===== src/rtl/apb_cmd_arbiter.sv =====
// Round-robin arbiter sharing one APB master command/response port among N requesters.
// One transaction in flight; the command is latched at grant, and completion is routed back to the winner.
module apb_cmd_arbiter #(
  parameter  int unsigned N  = 4,
  parameter  int unsigned DW = 32,
  parameter  int unsigned AW = 8,
  localparam int unsigned SW = DW / 8,
  localparam int unsigned CW = 1 + SW + DW + AW,
  localparam int unsigned RW = 1 + DW,
  localparam int unsigned GW = $clog2(N)
) (
  input  logic            pclk,
  input  logic            presetn,
  input  logic [N*CW-1:0] i_req_cmd,
  input  logic [N-1:0]    i_req_valid,
  output logic [RW-1:0]   o_req_resp,
  output logic [N-1:0]    o_req_ready,
  output logic [CW-1:0]   o_m_cmd,
  output logic            o_m_valid,
  input  logic [RW-1:0]   i_m_resp,
  input  logic            i_m_ready,
  output logic            o_busy,
  output logic [GW-1:0]   o_gnt_id
);

  typedef enum logic [1:0] {
    ST_ARB   = 2'd0,
    ST_ISSUE = 2'd1,
    ST_WAIT  = 2'd2
  } state_e;

  state_e          state_q, state_d;
  logic [CW-1:0]   cmd_q, cmd_d;
  logic [GW-1:0]   gnt_q, gnt_d;
  logic [GW-1:0]   last_q, last_d;
  logic            m_valid_q, m_valid_d;
  logic            busy_q, busy_d;
  logic [N-1:0]    req_ready_c;

  logic [CW-1:0]   cmd_arr [N];
  logic [GW-1:0]   scan_idx;
  logic [GW-1:0]   pick_idx;
  logic            pick_found;

  for (genvar g = 0; g < N; g++) begin : g_cmd
    assign cmd_arr[g] = i_req_cmd[g*CW +: CW];
  end

  // First valid requester scanning upward from the one after the last winner.
  always_comb begin
    scan_idx   = '0;
    pick_idx   = '0;
    pick_found = 1'b0;
    for (int unsigned k = 1; k <= N; k++) begin
      scan_idx = GW'((32'(last_q) + k) % N);
      if (!pick_found && i_req_valid[scan_idx]) begin
        pick_found = 1'b1;
        pick_idx   = scan_idx;
      end
    end
  end

  always_comb begin
    state_d     = state_q;
    cmd_d       = cmd_q;
    gnt_d       = gnt_q;
    last_d      = last_q;
    m_valid_d   = 1'b0;
    busy_d      = busy_q;
    req_ready_c = '0;
    case (state_q)
      ST_ARB: begin
        if (pick_found) begin
          state_d   = ST_ISSUE;
          cmd_d     = cmd_arr[pick_idx];
          gnt_d     = pick_idx;
          m_valid_d = 1'b1;
          busy_d    = 1'b1;
        end
      end
      ST_ISSUE: begin
        state_d = ST_WAIT;
      end
      ST_WAIT: begin
        // Completion is acknowledged in the same cycle the master reports it.
        if (i_m_ready) begin
          req_ready_c[gnt_q] = 1'b1;
          last_d             = gnt_q;
          busy_d             = 1'b0;
          state_d            = ST_ARB;
        end
      end
      default: begin
        state_d = ST_ARB;
        busy_d  = 1'b0;
      end
    endcase
  end

  always_ff @(posedge pclk or negedge presetn) begin
    if (!presetn) begin
      state_q   <= ST_ARB;
      cmd_q     <= '0;
      gnt_q     <= '0;
      last_q    <= GW'(N - 1);
      m_valid_q <= 1'b0;
      busy_q    <= 1'b0;
    end else begin
      state_q   <= state_d;
      cmd_q     <= cmd_d;
      gnt_q     <= gnt_d;
      last_q    <= last_d;
      m_valid_q <= m_valid_d;
      busy_q    <= busy_d;
    end
  end

  assign o_m_cmd     = cmd_q;
  assign o_m_valid   = m_valid_q;
  assign o_busy      = busy_q;
  assign o_gnt_id    = gnt_q;
  assign o_req_ready = req_ready_c;
  assign o_req_resp  = i_m_resp;

endmodule


===== config.mk =====
export PLATFORM = asap7
export DESIGN_NAME = apb_cmd_arbiter
export DESIGN_NICKNAME = d
export VERILOG_FILES = /design/src/rtl/apb_cmd_arbiter.sv
export SDC_FILE = /design/constraint.sdc
export NUM_CORES = 1
export LEC_CHECK = 0
export ABC_AREA = 1
export BUFFER_PORTS_ARGS = -buffer_cell BUFx2_ASAP7_75t_R
export CORE_ASPECT_RATIO = 1.75
export CORE_UTILIZATION = 43
export CORNER = TC
export DETAILED_ROUTE_END_ITERATION = 16
export PLACE_DENSITY_LB_ADDON = 0.15
export SETUP_SLACK_MARGIN = 30.0
export SYNTH_ARGS = -nofsm -noshare
export SYNTH_HDL_FRONTEND = slang
export SYNTH_SLANG_ARGS = --single-unit

===== constraint.sdc =====
# times in ps, capacitances in fF
create_clock -name pclk -period 510 [get_ports pclk]
set_clock_uncertainty 15 [all_clocks]
set_input_delay 76.5 -clock pclk [delete_from_list [all_inputs] [get_ports pclk]]
set_output_delay 76.5 -clock pclk [all_outputs]
set_load 2 [all_outputs]

===== asap7_excerpts/config.mk =====
# Some lines of asap7/config.mk
# The design's config.mk overrides what is set with ?=.
export DONT_USE_CELLS          = *x1p*_ASAP7* *xp*_ASAP7*
export DONT_USE_CELLS          += SDF* ICG*
export IO_PLACER_H             ?= M4
export IO_PLACER_V             ?= M5
export MIN_ROUTING_LAYER       ?= M2
export MIN_CLK_ROUTING_LAYER   ?= M4
export MAX_ROUTING_LAYER       ?= M7

===== asap7_excerpts/tech.lef =====
# Some lines of asap7/lef/asap7_tech_1x_201209.lef
LAYER M2
  TYPE ROUTING ;
  DIRECTION HORIZONTAL ;
  WIDTH 0.018 ;
  PITCH 0.045 0.036 ;
END M2
LAYER M3
  TYPE ROUTING ;
  DIRECTION VERTICAL ;
  PITCH 0.036 ;
  WIDTH 0.018 ;
END M3
LAYER M4
  TYPE ROUTING ;
  DIRECTION HORIZONTAL ;
  PITCH 0.048 ;
  WIDTH 0.024 ;
END M4
LAYER M5
  TYPE ROUTING ;
  DIRECTION VERTICAL ;
  PITCH 0.048 ;
  WIDTH 0.024 ;
END M5
LAYER M6
  TYPE ROUTING ;
  DIRECTION HORIZONTAL ;
  PITCH 0.064 ;
  WIDTH 0.032 ;
END M6
LAYER M7
  TYPE ROUTING ;
  DIRECTION VERTICAL ;
  PITCH 0.064 ;
  WIDTH 0.032 ;
  TYPE ROUTING ;
  DIRECTION VERTICAL ;
END M7
# Some lines of asap7/lef/asap7sc7p5t_28_R_1x_220121a.lef
SITE asap7sc7p5t
  CLASS CORE ;
  SIZE 0.054 BY 0.270 ;
END asap7sc7p5t

===== asap7_excerpts/setRC.tcl =====
# Some lines of asap7/setRC.tcl
# kohm/um and fF/um, for estimates until the routed wires are extracted.
set_layer_rc -layer M2 -resistance 4.62311E-02 -capacitance 1.84542E-01
set_layer_rc -layer M3 -resistance 3.63251E-02 -capacitance 1.53955E-01
set_layer_rc -layer M4 -resistance 2.03083E-02 -capacitance 1.89434E-01
set_layer_rc -layer M5 -resistance 1.93005E-02 -capacitance 1.71593E-01
set_layer_rc -layer M6 -resistance 1.18619E-02 -capacitance 1.76146E-01
set_layer_rc -layer M7 -resistance 1.25311E-02 -capacitance 1.47030E-01
set_wire_rc -signal -resistance 3.23151E-02 -capacitance 1.73323E-01
set_wire_rc -clock -resistance 5.13971E-02 -capacitance 1.44549E-01

===== asap7_excerpts/cells.lib =====
/* An excerpt, not the whole library; the values are those that the flow read. Cells: for some kinds
   of gate, the type with the most instances after synthesis of the first run. Some cells of the
   worst setup path after layout of the first run are included. Delay tables are given for some arcs
   of that path, cut to the rows and columns near its slews and loads. Further tables are examples,
   with their first few index points only. All files have the units and conditions of the first.
   Other cells, attributes and tables are omitted. */
/* asap7/lib/NLDM/asap7sc7p5t_AO_RVT_TT_nldm_211120.lib.gz */
library (asap7sc7p5t_AO_RVT_TT_nldm_211120) {
  delay_model : table_lookup;
  capacitive_load_unit (1,ff);
  leakage_power_unit : "1pW";
  time_unit : "1ps";
  voltage_unit : "1V";
  nom_temperature : 25;
  nom_voltage : 0.7;
  operating_conditions (PVT_0P7V_25C) {
    process : 1;
    temperature : 25;
    voltage : 0.7;
  }
  lu_table_template (delay_template_7x7_x1) {
    variable_1 : input_net_transition;
    variable_2 : total_output_net_capacitance;
  }
  power_lut_template (power_template_7x7_x1) {
    variable_1 : input_transition_time;
    variable_2 : total_output_net_capacitance;
  }
  cell (AOI21x1_ASAP7_75t_R) {
    area : 0.11664;
    leakage_power () {
      value : 126.959;
    }
    pin (Y) {
      direction : output;
      function : "(!A1 * !B) + (!A2 * !B)";
      timing () {
        related_pin : "A2";
        timing_sense : negative_unate;
        timing_type : combinational;
        cell_fall (delay_template_7x7_x1) {
          index_1 ("20, 40");
          index_2 ("0.72, 1.44");
          values ( \
            "10.9649, 13.3614", \
            "13.8808, 16.7794" \
          );
        }
      }
      internal_power () {
        related_pin : "B";
        when : "(!A1 * !A2)";
        rise_power (power_template_7x7_x1) {
          index_1 ("5, 10");
          index_2 ("0.36, 0.72");
          values ( \
            "0.253657, 0.257604", \
            "0.247912, 0.252821" \
          );
        }
      }
    }
    pin (A1) {
      direction : input;
      capacitance : 1.11252;
    }
    pin (A2) {
      direction : input;
      capacitance : 0.963289;
    }
    pin (B) {
      direction : input;
      capacitance : 1.13437;
    }
  }
}
/* asap7/lib/NLDM/asap7sc7p5t_INVBUF_RVT_TT_nldm_220122.lib.gz */
library (asap7sc7p5t_INVBUF_RVT_TT_nldm_211120) {
  lu_table_template (delay_template_7x7_x1) {
    variable_1 : input_net_transition;
    variable_2 : total_output_net_capacitance;
  }
  cell (BUFx2_ASAP7_75t_R) {
    area : 0.0729;
    leakage_power () {
      value : 136.426;
    }
    pin (Y) {
      direction : output;
      function : "A";
    }
    pin (A) {
      direction : input;
      capacitance : 0.534279;
    }
  }
  cell (INVx1_ASAP7_75t_R) {
    area : 0.04374;
    leakage_power () {
      value : 51.1588;
    }
    pin (Y) {
      direction : output;
      function : "!A";
    }
    pin (A) {
      direction : input;
      capacitance : 0.619928;
    }
  }
  cell (INVx4_ASAP7_75t_R) {
    area : 0.08748;
    pin (Y) {
      direction : output;
      function : "!A";
      timing () {
        related_pin : "A";
        timing_sense : negative_unate;
        timing_type : combinational;
        cell_rise (delay_template_7x7_x1) {
          index_1 ("80, 160");
          index_2 ("2.88, 5.76, 11.52");
          values ( \
            "20.1329, 27.3178, 38.2356", \
            "27.1464, 37.1948, 52.3909" \
          );
        }
      }
    }
    pin (A) {
      direction : input;
      capacitance : 2.33645;
    }
  }
}
/* asap7/lib/NLDM/asap7sc7p5t_SEQ_RVT_TT_nldm_220123.lib */
library (asap7sc7p5t_SEQ_RVT_TT_nldm_220123) {
  lu_table_template (delay_template_7x7) {
    variable_1 : input_net_transition;
    variable_2 : total_output_net_capacitance;
  }
  power_lut_template (passive_power_template_7x1) {
    variable_1 : input_transition_time;
  }
  cell (DFFASRHQNx1_ASAP7_75t_R) {
    area : 0.37908;
    leakage_power () {
      value : 288.555;
    }
    pin (QN) {
      direction : output;
      function : "IQN";
      timing () {
        related_pin : "CLK";
        timing_sense : non_unate;
        timing_type : rising_edge;
        cell_fall (delay_template_7x7) {
          index_1 ("20, 40, 80");
          index_2 ("5.76, 11.52");
          values ( \
            "85.7377, 107.359", \
            "91.4094, 113.046", \
            "99.6339, 121.274" \
          );
        }
      }
    }
    pin (CLK) {
      direction : input;
      capacitance : 0.462899;
      internal_power () {
        when : "(!D * !RESETN * !SETN * !QN)";
        rise_power (passive_power_template_7x1) {
          index_1 ("5, 10");
          values ( \
            "0.267014, 0.264108" \
          );
        }
      }
    }
    pin (D) {
      direction : input;
      capacitance : 0.561679;
    }
    pin (RESETN) {
      direction : input;
      capacitance : 0.73979;
    }
    pin (SETN) {
      direction : input;
      capacitance : 1.07945;
    }
    ff (IQN,IQNN) {
      clear : "!SETN";
      clocked_on : "CLK";
      next_state : "!D";
      preset : "!RESETN";
    }
  }
}
/* asap7/lib/NLDM/asap7sc7p5t_SIMPLE_RVT_TT_nldm_211120.lib.gz */
library (asap7sc7p5t_SIMPLE_RVT_TT_nldm_211120) {
  lu_table_template (delay_template_7x7_x1) {
    variable_1 : input_net_transition;
    variable_2 : total_output_net_capacitance;
  }
  cell (NOR2x1_ASAP7_75t_R) {
    area : 0.08748;
    leakage_power () {
      value : 82.0628;
    }
    pin (Y) {
      direction : output;
      function : "(!A * !B)";
      timing () {
        related_pin : "B";
        timing_sense : negative_unate;
        timing_type : combinational;
        cell_rise (delay_template_7x7_x1) {
          index_1 ("20, 40");
          index_2 ("0.72, 1.44, 2.88, 5.76");
          values ( \
            "12.2779, 15.8252, 21.623, 32.8967", \
            "15.6756, 20.4139, 27.8606, 39.4473" \
          );
        }
      }
    }
    pin (A) {
      direction : input;
      capacitance : 1.00136;
    }
    pin (B) {
      direction : input;
      capacitance : 1.01718;
    }
  }
}

Use of the excerpt's cells after synthesis of the first run
Cells by type
  AOI21x1: count 157, total area 18.312 um^2
  INVx1: count 120, total area 5.249 um^2
  NOR2x1: count 111, total area 9.710 um^2
  BUFx2: count 54, total area 3.937 um^2
  DFFASRHQNx1: count 53, total area 20.091 um^2
  INVx4: count 1, total area 0.087 um^2
  types not in the excerpt (22): count 236, total area 25.923 um^2
  total: count 732, total area 83.310 um^2

Slew, load and delay along the final worst setup path of the first run
Extracted parasitics: loads include the wires, and delays are computed at the effective capacitance, not at the whole load.
Launch
  path type: register -> register
  launch clock arrival: 59.0 ps
Arcs
  DFFASRHQNx1: timing arc CLK -> QN, transitions rise -> fall, input wire delay 0.0 ps, slew at the input 29.1 ps, load capacitance 10.00 fF, cell delay 103.7 ps
  INVx4: timing arc A -> Y, transitions fall -> rise, input wire delay 1.1 ps, slew at the input 88.4 ps, load capacitance 9.95 fF, cell delay 36.0 ps
  NOR2x1: timing arc B -> Y, transitions rise -> fall, input wire delay 1.2 ps, slew at the input 47.0 ps, load capacitance 3.26 fF, cell delay 29.1 ps
  NOR2x1: timing arc B -> Y, transitions fall -> rise, input wire delay 0.2 ps, slew at the input 32.9 ps, load capacitance 2.15 fF, cell delay 22.1 ps
  NOR2x1: timing arc B -> Y, transitions rise -> fall, input wire delay 0.1 ps, slew at the input 29.2 ps, load capacitance 2.12 fF, cell delay 19.7 ps
  NAND2x1: timing arc A -> Y, transitions fall -> rise, input wire delay 0.1 ps, slew at the input 21.9 ps, load capacitance 1.09 fF, cell delay 17.8 ps
  NOR2x1: timing arc B -> Y, transitions rise -> fall, input wire delay 0.1 ps, slew at the input 18.6 ps, load capacitance 3.16 fF, cell delay 20.2 ps
  NAND2x2: timing arc B -> Y, transitions fall -> rise, input wire delay 0.2 ps, slew at the input 28.2 ps, load capacitance 4.47 fF, cell delay 22.8 ps
  BUFx6f: timing arc A -> Y, transitions rise -> rise, input wire delay 0.3 ps, slew at the input 33.0 ps, load capacitance 60.17 fF, cell delay 39.3 ps
  AOI21x1: timing arc A1 -> Y, transitions rise -> fall, input wire delay 51.6 ps, slew at the input 181.8 ps, load capacitance 1.17 fF, cell delay 31.7 ps
  NOR2x1: timing arc B -> Y, transitions fall -> rise, input wire delay 0.1 ps, slew at the input 39.0 ps, load capacitance 1.06 fF, cell delay 17.7 ps
  AOI21x1: timing arc A2 -> Y, transitions rise -> fall, input wire delay 0.1 ps, slew at the input 21.2 ps, load capacitance 1.07 fF, cell delay 12.3 ps
  AOI21x1: timing arc A2 -> Y, transitions fall -> rise, input wire delay 0.1 ps, slew at the input 35.0 ps, load capacitance 0.64 fF, cell delay 16.4 ps
End of the path
  arrival: 502.9 ps
  required time: 538.4 ps
  setup slack: 35.6 ps

==> key figures, run 1 <==
Synth
  • Main area contributors after synthesis: DFFASRHQNx1 24%, AOI21x1 22%, NOR2x1 12%
  • Post-synthesis sequential area ratio: 24.1%
  • Yosys top cell by area: DFFASRHQNx1
  • FF+latch count, synth: 53
  • Syn Inst Count: 732
  • Async set-reset flop share out of synthesis: 100%
  • Synth cell types: 28
  • Syn avg cell area: 0.114 um2
  • Most used flip-flop cell after synthesis: DFFASRHQNx1
  • Warnings from Yosys: 1
  • Share of the synthesized area in the top cell type: 24.1%
  • Cell area after synthesis: 83.3 um2

Final layout
  • Final Core Density: 54.1%
  • FF/Latch Area: 20.1 um2
  • Nets: 1,183
  • Share of cells above drive strength 1: 33.4%
  • Most frequent cells in the layout: 239 x BUFx2, 157 x AOI21x1, 120 x INVx1
  • Fillers: 1,179
  • Diode count: 0
  • Most common cell after layout, fill and taps aside: BUFx2
  • Area occupied by multi-input gates: 50.4 um2
  • Area grow syn2layout: 23.1%
  • Final Cell Area: 103 um2

Drt
  • DRT M2 WL: 612 um
  • Via Count: 6,751
  • Post-DRT Antenna Nets: 0
  • Via density: 6.15
  • DRC violations left: 0
  • Drt first-iter violations: 108
  • Wire length on M4: 176 um
  • Drt pass-1 iters: 3
  • M3 WL: 1.04 mm
  • Final wirelength: 2.05 mm
  • Per-cell routed wire length: 1.87 um

Floorplan
  • Chip Width: 12.5 um
  • Core area: 190 um2
  • Full die area: 256 um2
  • Top Ports: 306
  • # rows: 67
  • Die height: 20.4 um
  • Initial Util: 44.0%

Global routing
  • Remaining global-route overflow: 0
  • Number of global-route vias before repair: 6,778
  • Total track usage: 9.90%
  • Largest net degree at the start of global routing: 69
  • First-pass GRT wire length: 3.20 mm

Place
  • I/O Buffers: 239
  • Cell Area, Placed: 102 um2
  • Routability Congestion: 0.557
  • DPL Wire Length: 1.61 mm

Clock network
  • Clock Latency Late Sink: 59 ps
  • Clock sink count: 53
  • Root buf cell: BUFx4
  • Postcts setup bufs: 0
  • # hold bufs at CTS: 0
  • H-Tree Depth: 2
  • CTS buffer count: 5
  • CTS clk-pin slew, worst paths: 32 ps
  • Clock buffer depth: 2
  • Resize count post-CTS: 0
  • Clock tree from TritonCTS: built

Setup path
  • WP data required: 538 ps
  • Crit path max fanout: 59
  • CP endpoint kind: flip-flop
  • R2R depth: 12
  • Critical R2R Launch: last_q[0]
  • Reg2reg end: o_m_cmd[33]
  • CP Launch Type: flip-flop
  • WP data arrival: 503 ps
  • WS Path Type: reg2reg
  • R2R Setup Slk: 36 ps

Timing
  • Slew headroom: 42.9%
  • Minimum clock period: 474 ps
  • Worst-Margin Slew: 183 ps
  • Final Setup Violations: 0
  • Final hold vios: 0
  • Fmax: 2.11 GHz
  • RSZ-0062 raised after global routing: no
  • Period Utilization, post-route: 93.0%
  • Max-slew violation count: 0
  • Setup TNS: 0 ps

Outcome
  • Outcome: finished, final reports clean

Min path
  • Hold crit path type: in2async

Job
  • Max Cap Violations: 0
## worst max path at each step
stage | from | endpoint | slack (ps) | depth (start not counted)
after floorplan | last_q[0] | o_m_cmd[0] | 121 | 12
after global placement | last_q[0] | o_m_cmd[3] | 63 | 12
after detailed placement | last_q[0] | o_m_cmd[21] | 61 | 12
after CTS | last_q[0] | o_m_cmd[25] | 61 | 12
after global routing | last_q[0] | o_m_cmd[33] | 35 | 12
final | last_q[0] | o_m_cmd[33] | 36 | 12
## final cells by class
type	count	share of cell area (%)
clock buffer	8	1.04
inverter	123	5.34
multi-input combinational	472	49.2
sequential	53	19.6
tap	134	3.81
tie	53	2.26
timing repair buffer	255	18.8
## sequential cells by signal, summed over array words and instances, names as in the netlist
name and cells:
last_q 2, o_gnt_id 2, state_q 2, o_m_valid 1
o_m_cmd 45, o_busy 1
## cells by family after synthesis
group	Yosys count	synth area share, %
compound gates	221	30.4
flops	53	24.1
xor+xnor	2	0.385
simple gates	249	29.8
buf+inv	206	15.3
other cells	1	0.0525
## synth_stat cells (2+ instances only)
| master | instances |
|---|---|
| AND3x1 | 39 |
| NAND2x2 | 14 |
| NAND2x1 | 42 |
| INVx3 | 2 |
| DFFASRHQNx1 | 53 |
| AOI21x1 | 157 |
| NOR2x1 | 111 |
| BUFx2 | 54 |
| NAND3x2 | 9 |
| NAND3x1 | 5 |
| INVx1 | 120 |
| BUFx6f | 4 |
| OAI21x1 | 43 |
| BUFx5 | 2 |
| OAI22x1 | 2 |
| BUFx4f | 4 |
| BUFx3 | 15 |
| AO21x1 | 17 |
| BUFx12f | 2 |
| AND2x2 | 3 |
| OR2x2 | 26 |
| BUFx4 | 2 |
## critical path: stages, from the launching register on
cell and delay [ps]:
DFFASRHQNx1 104, INVx4 36, NOR2x1 29, NOR2x1 22, NOR2x1 20, NAND2x1 18
NOR2x1 20, NAND2x2 23, BUFx6f 39, AOI21x1 32, NOR2x1 18, AOI21x1 12
AOI21x1 16
## metrics by stage
stage	hold WS, ps	setup WS, ps	cells
4_1_cts	13.1	61.5	1098
5_1_grt	9.87	34.7	1098
2_1_floorplan	34.8	121	784
3_5_place_dp	55.0	60.6	1090
6_report	9.53	35.6	1098
3_3_place_gp	54.6	63.2	1090
## layer usage
layer	global-route usage, %	up-vias
M7	0	-
M6	0.0259	0
M5	6.04	2
M4	3.08	205
M3	21.0	374
M2	18.1	3506
M1	-	2664
Power of run 1 is left out: the tool's default activity adds up to more than one toggle a clock period on the data nets, which glitch-free logic cannot reach.
==> run 2: changes to the inputs <==
==> constraint.sdc (replaced) <==
# times in ps, capacitances in fF
create_clock -name pclk -period 510 [get_ports pclk]
set_clock_uncertainty 15 [all_clocks]
set_input_delay 25.5 -clock pclk [delete_from_list [all_inputs] [get_ports pclk]]
set_output_delay 25.5 -clock pclk [all_outputs]
set_load 2 [all_outputs]
==> run 2 against run 1 <==
  * Wire length rose by 9.2%
  * Critical path depth rose by 1
  * Register-to-register slack improved by 6 ps
  * Largest cell class unchanged
  * Final cell count rose by 18%
  * Design area rose by 14%
  * Maximum frequency rose by 1.2%
  * First-iteration DRC count rose by 1.9%
  * Critical endpoint is now o_m_cmd[36]
  * Die area did not move
==> key figures, run 2 (synthesis results as in run 1) <==
Drt
  • Post-DRT Antenna Nets: 0 (unchanged)
  • Drt pass-1 iters: 3 (unchanged)
  • Via density: 5.89 (-4.2%)
  • Final wirelength: 2.24 mm (+9.2%)
  • Via Count: 7,649 (+13%)
  • DRC violations left: 0 (unchanged)
  • Drt first-iter violations: 110 (+1.9%)
  • Per-cell routed wire length: 1.73 um (-7.6%)

Floorplan
  • Full die area: 256 um2 (unchanged)
  • Die height: 20.4 um (unchanged)
  • # rows: 67 (unchanged)
  • Initial Util: 44.0% (unchanged)
  • Core area: 190 um2 (unchanged)
  • Chip Width: 12.5 um (unchanged)
  • Top Ports: 306 (unchanged)

Final layout
  • Share of cells above drive strength 1: 44.8% (+11 points)
  • Most common cell after layout, fill and taps aside: BUFx2
  • Max reg flops: 45 (unchanged)
  • Nets: 1,383 (+17%)
  • Most frequent cells in the layout: 438 x BUFx2, 157 x AOI21x1, 120 x INVx1
  • Diode count: 0 (unchanged)
  • Final Cell Area: 117 um2 (+14%)
  • Area grow syn2layout: 40.7%

Setup path
  • Slowest cell on the critical path: DFFASRHQNx1
  • Max stage delay on crit path: 87 ps (-17 ps)
  • R2R depth: 13 (+1)
  • Crit path max fanout: 59 (unchanged)
  • WS Path Type: reg2reg
  • Crit-path cells: INVx4 > NOR2x1 > NOR2x1 > NOR2x1 > NAND2x1 > NOR2x1 > NAND2x2 > BUFx6f > AND3x1 > OAI21x1 > BUFx2 > AOI21x1 > BUFx2
  • CP endpoint kind: flip-flop
  • WP data arrival: 500 ps (-3 ps)
  • CP Launch Type: flip-flop
  • CP dominant cell by count: NOR2x1
  • WP data required: 541 ps (+3 ps)

Timing
  • Final hold vios: 0 (unchanged)
  • Fmax: 2.13 GHz (+1.2%)
  • Worst setup margin: 41.1 ps (+5.57 ps)
  • Worst-Margin Slew: 175 ps (-7.79 ps)
  • Setup TNS: 0 ps (unchanged)
  • Hold_ws: 0.250 ps (-9.28 ps)
  • Max-slew violation count: 0 (unchanged)
  • Minimum clock period: 469 ps (-5.57 ps)
  • Slew headroom: 45.3% (+2.4 points)
  • RSZ-0062 raised after global routing: no
  • Period Utilization, post-route: 91.9% (-1.1 points)
  • Final Setup Violations: 0 (unchanged)

Place
  • Pre-CTS setup slack: 60.6 ps (unchanged)
  • I/O Buffers: 239 (unchanged)
  • Cell Area, Placed: 102 um2 (unchanged)
  • Routability Congestion: 0.557 (unchanged)
  • DPL Wire Length: 1.61 mm (unchanged)

Clock network
  • Clock buffer depth: 2 (unchanged)
  • Resize count post-CTS: 0 (unchanged)
  • Clock Latency Late Sink: 59 ps (about the same)
  • Root buf cell: BUFx4
  • H-Tree Depth: 2 (unchanged)
  • Clock sink count: 53 (unchanged)
  • CTS buffer count: 5 (unchanged)
  • CTS clk-pin slew, worst paths: 32 ps (about the same)
  • Clock tree from TritonCTS: built

Global routing
  • Number of global-route vias before repair: 7,757 (+14%)
  • Remaining global-route overflow: 0 (unchanged)
  • Largest net degree at the start of global routing: 69 (unchanged)
  • First-pass GRT wire length: 3.52 mm (+9.9%)
  • Total track usage: 10.8% (+0.91 points)

Min path
  • Hold crit path type: in2reg
  • WHS Path Cells: 6

Outcome
  • Outcome: finished, final reports clean

Job
  • Max Cap Violations: 0 (unchanged)
## run 2: per-layer routing
metal | wire, um | global-route usage (%) | vias to the layer above
M7 | 0 | 0 | -
M2 | 641 | 18.9 | 3970
M5 | 208 | 5.76 | 4
M6 | 0 | 0.0259 | 0
M3 | 1200 | 24.3 | 410
M4 | 194 | 3.16 | 201
M1 | - | - | 3064
## run 2: timing repair
item / in CTS / in global routing
hold buffers: 195 / 4
setup buffers: 0 / 1
hold endpoints to repair: 71 / 4
endpoints found under the setup margin: 0 / 44
## run 2: through the flow
step           utilization (%)  cells
6_report                  61.9   1298
5_1_grt                   61.9   1298
4_1_cts                   61.6   1293
3_5_place_dp              53.6   1090
3_3_place_gp              53.6   1090
2_1_floorplan                -    784
## run 2: area by class of cell
type | count | area (um2)
tie cells | 53 | 2.32
clock buffers | 8 | 1.06
flip-flops and latches | 53 | 20.1
fillers | 1156 | 72.3
multi-input cells | 472 | 50.4
repair buffers | 455 | 33.9
inverters | 123 | 5.48
well taps | 134 | 3.91
## run 2: worst paths after layout
kind | from | end | slack [ps]
max in group asynchronous | presetn | o_m_cmd[26] | 409
worst min-delay path | i_req_cmd[22] | o_m_cmd[22] | 0.3
worst max register to register | last_q[0] | o_m_cmd[36] | 41
worst min register to register | o_m_cmd[15] | o_m_cmd[15] | 54
min in group asynchronous | presetn | o_m_cmd[4] | 16
worst max-delay path | last_q[0] | o_m_cmd[36] | 41
## run 2: critical path, delay by kind of cell (launching register included)
kind,cells,cell delay (ps)
flops,1,87
buf+inv,4,111
simple gates,7,171
compound gates,2,20
Power of run 2 is left out for the same reason.
==> run 3: changes to the inputs <==
--- a/config.mk
+++ b/config.mk
@@ -11,6 +11,7 @@
 export CORE_UTILIZATION = 43
 export CORNER = TC
 export DETAILED_ROUTE_END_ITERATION = 16
+export GPL_TIMING_DRIVEN = 0
 export PLACE_DENSITY_LB_ADDON = 0.15
 export SETUP_SLACK_MARGIN = 30.0
 export SYNTH_ARGS = -nofsm -noshare
==> run 3 against run 2 <==
  * Register-to-register slack better by 28 ps
  * Die area unchanged
  * Maximum frequency up 6.4%
  * Critical endpoint is now o_m_cmd[16]
  * Global-route usage increased by 1.4 points
  * Utilization is 5.5 points higher
  * Wire length is 13% higher
==> key figures, run 3 (synthesis results as in run 1) <==
Place
  • I/O Buffers: 272 (+14%)
  • Placed Instances: 1,190 (+9.2%)
  • Pre-CTS setup slack: 81.5 ps (+20.9 ps)
  • DPL Wire Length: 1.92 mm (+19%)
  • Routability Congestion: 0.562 (+0.90%)

Final layout
  • Area grow syn2layout: 53.3%
  • Diode count: 0 (unchanged)
  • Final cell count without fillers: 1,439 (+11%)
  • FF/Latch Area: 20.1 um2 (unchanged)
  • Share of cells above drive strength 1: 50.8% (+6.0 points)
  • Fillers: 1,167 (+0.95%)
  • Nets: 1,524 (+10%)
  • Most frequent cells in the layout: 566 x BUFx2, 157 x AOI21x1, 120 x INVx1
  • Max reg flops: 45 (unchanged)
  • Most common cell after layout, fill and taps aside: BUFx2
  • Area occupied by multi-input gates: 50.4 um2 (unchanged)

Setup path
  • CP endpoint kind: flip-flop
  • CP Launch Type: flip-flop
  • R2R depth: 16 (+3)
  • Cell family with most CP delay: simple AND/OR/NAND/NOR gates
  • Crit path max fanout: 10 (-83%)
  • WS Path Type: reg2reg
  • WP depth: 16 (+3)
  • Crit-path cells: BUFx6f > BUFx12f > NOR2x1 > NOR2x1 > NOR2x1 > NAND2x1 > NOR2x1 > NAND2x2 > NAND2x2 > INVx3 > BUFx3 > NAND2x1 > AOI21x1 > BUFx2 > AOI21x1 > BUFx2
  • Slowest cell on the critical path: DFFASRHQNx1
  • WP data required: 543 ps (+2 ps)
  • WP data arrival: 474 ps (-26 ps)
  • CP dominant cell by count: NOR2x1
  • Reg2reg end: o_m_cmd[16]
  • Crit path buf inv count: 6 (+2)
  • R2R Setup Slk: 69 ps (+28 ps)
  • Critical R2R Launch: last_q[0]
  • Max stage delay on crit path: 65 ps (-22 ps)

Power and ir drop
  • Power Density: 16,400 nW/um2
  • Total leakage power: 95.0 nW
  • Peak supply drop: 0.00723 V

Timing
  • Worst-Margin Slew: 272 ps (+97.1 ps)
  • Minimum clock period: 441 ps (-28.0 ps)
  • Slew headroom: 15.0% (-30 points)
  • Fmax: 2.27 GHz (+6.4%)
  • Period Utilization, post-route: 86.4% (-5.5 points)
  • Worst setup margin: 69.2 ps (+28.0 ps)
  • Final hold vios: 0 (unchanged)
  • Hold_ws: 2.85 ps (+2.60 ps)
  • Setup TNS: 0 ps (unchanged)
  • Max-slew violation count: 0 (unchanged)
  • Final Setup Violations: 0 (unchanged)
  • RSZ-0062 raised after global routing: no

Global routing
  • GRT Max-Usage Layer: M3
  • M4 usage: 4.60% (+1.4 points)
  • Remaining global-route overflow: 0 (unchanged)
  • Grt M2 use: 21.6% (+2.6 points)
  • First-pass GRT wire length: 3.96 mm (+12%)
  • GR Util M3: 27.3% (+3.0 points)
  • Largest net degree at the start of global routing: 54 (-22%)
  • Total track usage: 12.2% (+1.4 points)
  • Number of global-route vias before repair: 8,694 (+12%)

Floorplan
  • # rows: 67 (unchanged)
  • Die height: 20.4 um (unchanged)
  • Top Ports: 306 (unchanged)
  • Initial Util: 44.0% (unchanged)
  • Core area: 190 um2 (unchanged)
  • Full die area: 256 um2 (unchanged)
  • Chip Width: 12.5 um (unchanged)

Min path
  • Hold EP: o_m_cmd[31]
  • WHS Path Cells: 5 (-1)
  • Hold path start: i_req_cmd[121]
  • Hold crit path type: in2reg

Clock network
  • Clock sink count: 53 (unchanged)
  • Root buf cell: BUFx4
  • H-Tree Depth: 2 (unchanged)
  • Clock Latency Late Sink: 63 ps (+3 ps)
  • Clock tree from TritonCTS: built
  • CTS buffer count: 5 (unchanged)
  • CTS clk-pin slew, worst paths: 33 ps (about the same)
  • Clock buffer depth: 2 (unchanged)

Drt
  • Drt pass-1 iters: 4 (+1)
  • Via Count: 8,275 (+8.2%)
  • Drt first-iter violations: 53 (-52%)
  • DRC violations left: 0 (unchanged)
  • Post-DRT Antenna Nets: 0 (unchanged)
  • Final wirelength: 2.52 mm (+13%)
  • Via density: 5.75 (-2.4%)
  • Per-cell routed wire length: 1.75 um (+1.5%)

Outcome
  • Outcome: finished, final reports clean

Job
  • Max Cap Violations: 0 (unchanged)
run 3: changes by cell type in the layout (fill, tap and decap cells not counted), moves of 2 or more:
| cell | previous run | this run |
|---|---|---|
| BUFx5 | 0 | 2 |
| BUFx2 | 438 | 566 |
| BUFx4 | 5 | 7 |
| BUFx12f | 0 | 2 |
| BUFx8 | 2 | 0 |
| BUFx3 | 8 | 15 |
| BUFx6f | 9 | 5 |
| BUFx4f | 0 | 4 |
run 3: repair_timing:
item,in CTS,in global routing
resized for setup,0,0
setup buffers,0,1
hold buffers,236,4
hold endpoints to repair,54,4
endpoints found under the setup margin,0,15
run 3: layer usage:
layer | vias up | part of all wire, % | routed length (um)
M5 | 0 | 7.9 | 200
M1 | 3346 | - | -
M4 | 163 | 11 | 266
M3 | 517 | 53 | 1330
M6 | 0 | 0 | 0
M2 | 4249 | 29 | 728
M7 | - | 0 | 0
run 3: through the flow:
stage               util [%]  power, mW  cell area [um2]
floorplan                  -       1.49             85.6
global placement        57.7       1.72              109
detailed placement      57.7       1.73              109
CTS                     67.2       2.08              127
global route            67.4       2.19              128
finish                  67.4       2.09              128
run 3: final cells by class:
| cell class | count | area share [%] |
|---|---|---|
| inverter | 123 | 4.29 |
| clock buffer | 5 | 0.399 |
| sequential | 53 | 15.7 |
| tap | 134 | 3.06 |
| clock inverter | 3 | 0.205 |
| buffer | 83 | 5.68 |
| multi-input combinational | 472 | 39.5 |
| timing repair buffer | 513 | 29.3 |
| tie | 53 | 1.81 |
run 3: tightest hold or removal path: cells and delay by family:
kind / cells / cell delay (ps)
simple gates: 3 / 41
buf+inv: 2 / 32
run 3: worst max-delay path by stage:
| stage | start | end | slack, ps |
|---|---|---|---|
| after floorplan | last_q[0] | o_m_cmd[0] | 121 |
| after global placement | last_q[0] | o_m_cmd[13] | 82 |
| after detailed placement | last_q[0] | o_m_cmd[16] | 81 |
| after CTS | last_q[0] | o_m_cmd[13] | 47 |
| after global routing | last_q[1] | o_m_cmd[16] | 48 |
| final | last_q[0] | o_m_cmd[16] | 69 |
run 3: report_power, final:
| group | switching (mW) | leakage [nW] | total [mW] | internal [mW] |
|---|---|---|---|---|
| logic | 0.993 | 84.5 | 1.77 | 0.773 |
| clock network | 0.0465 | 0.904 | 0.0676 | 0.0211 |
| registers | 0.0294 | 9.60 | 0.258 | 0.229 |
Note: power is estimated with default switching activity, not from simulation.
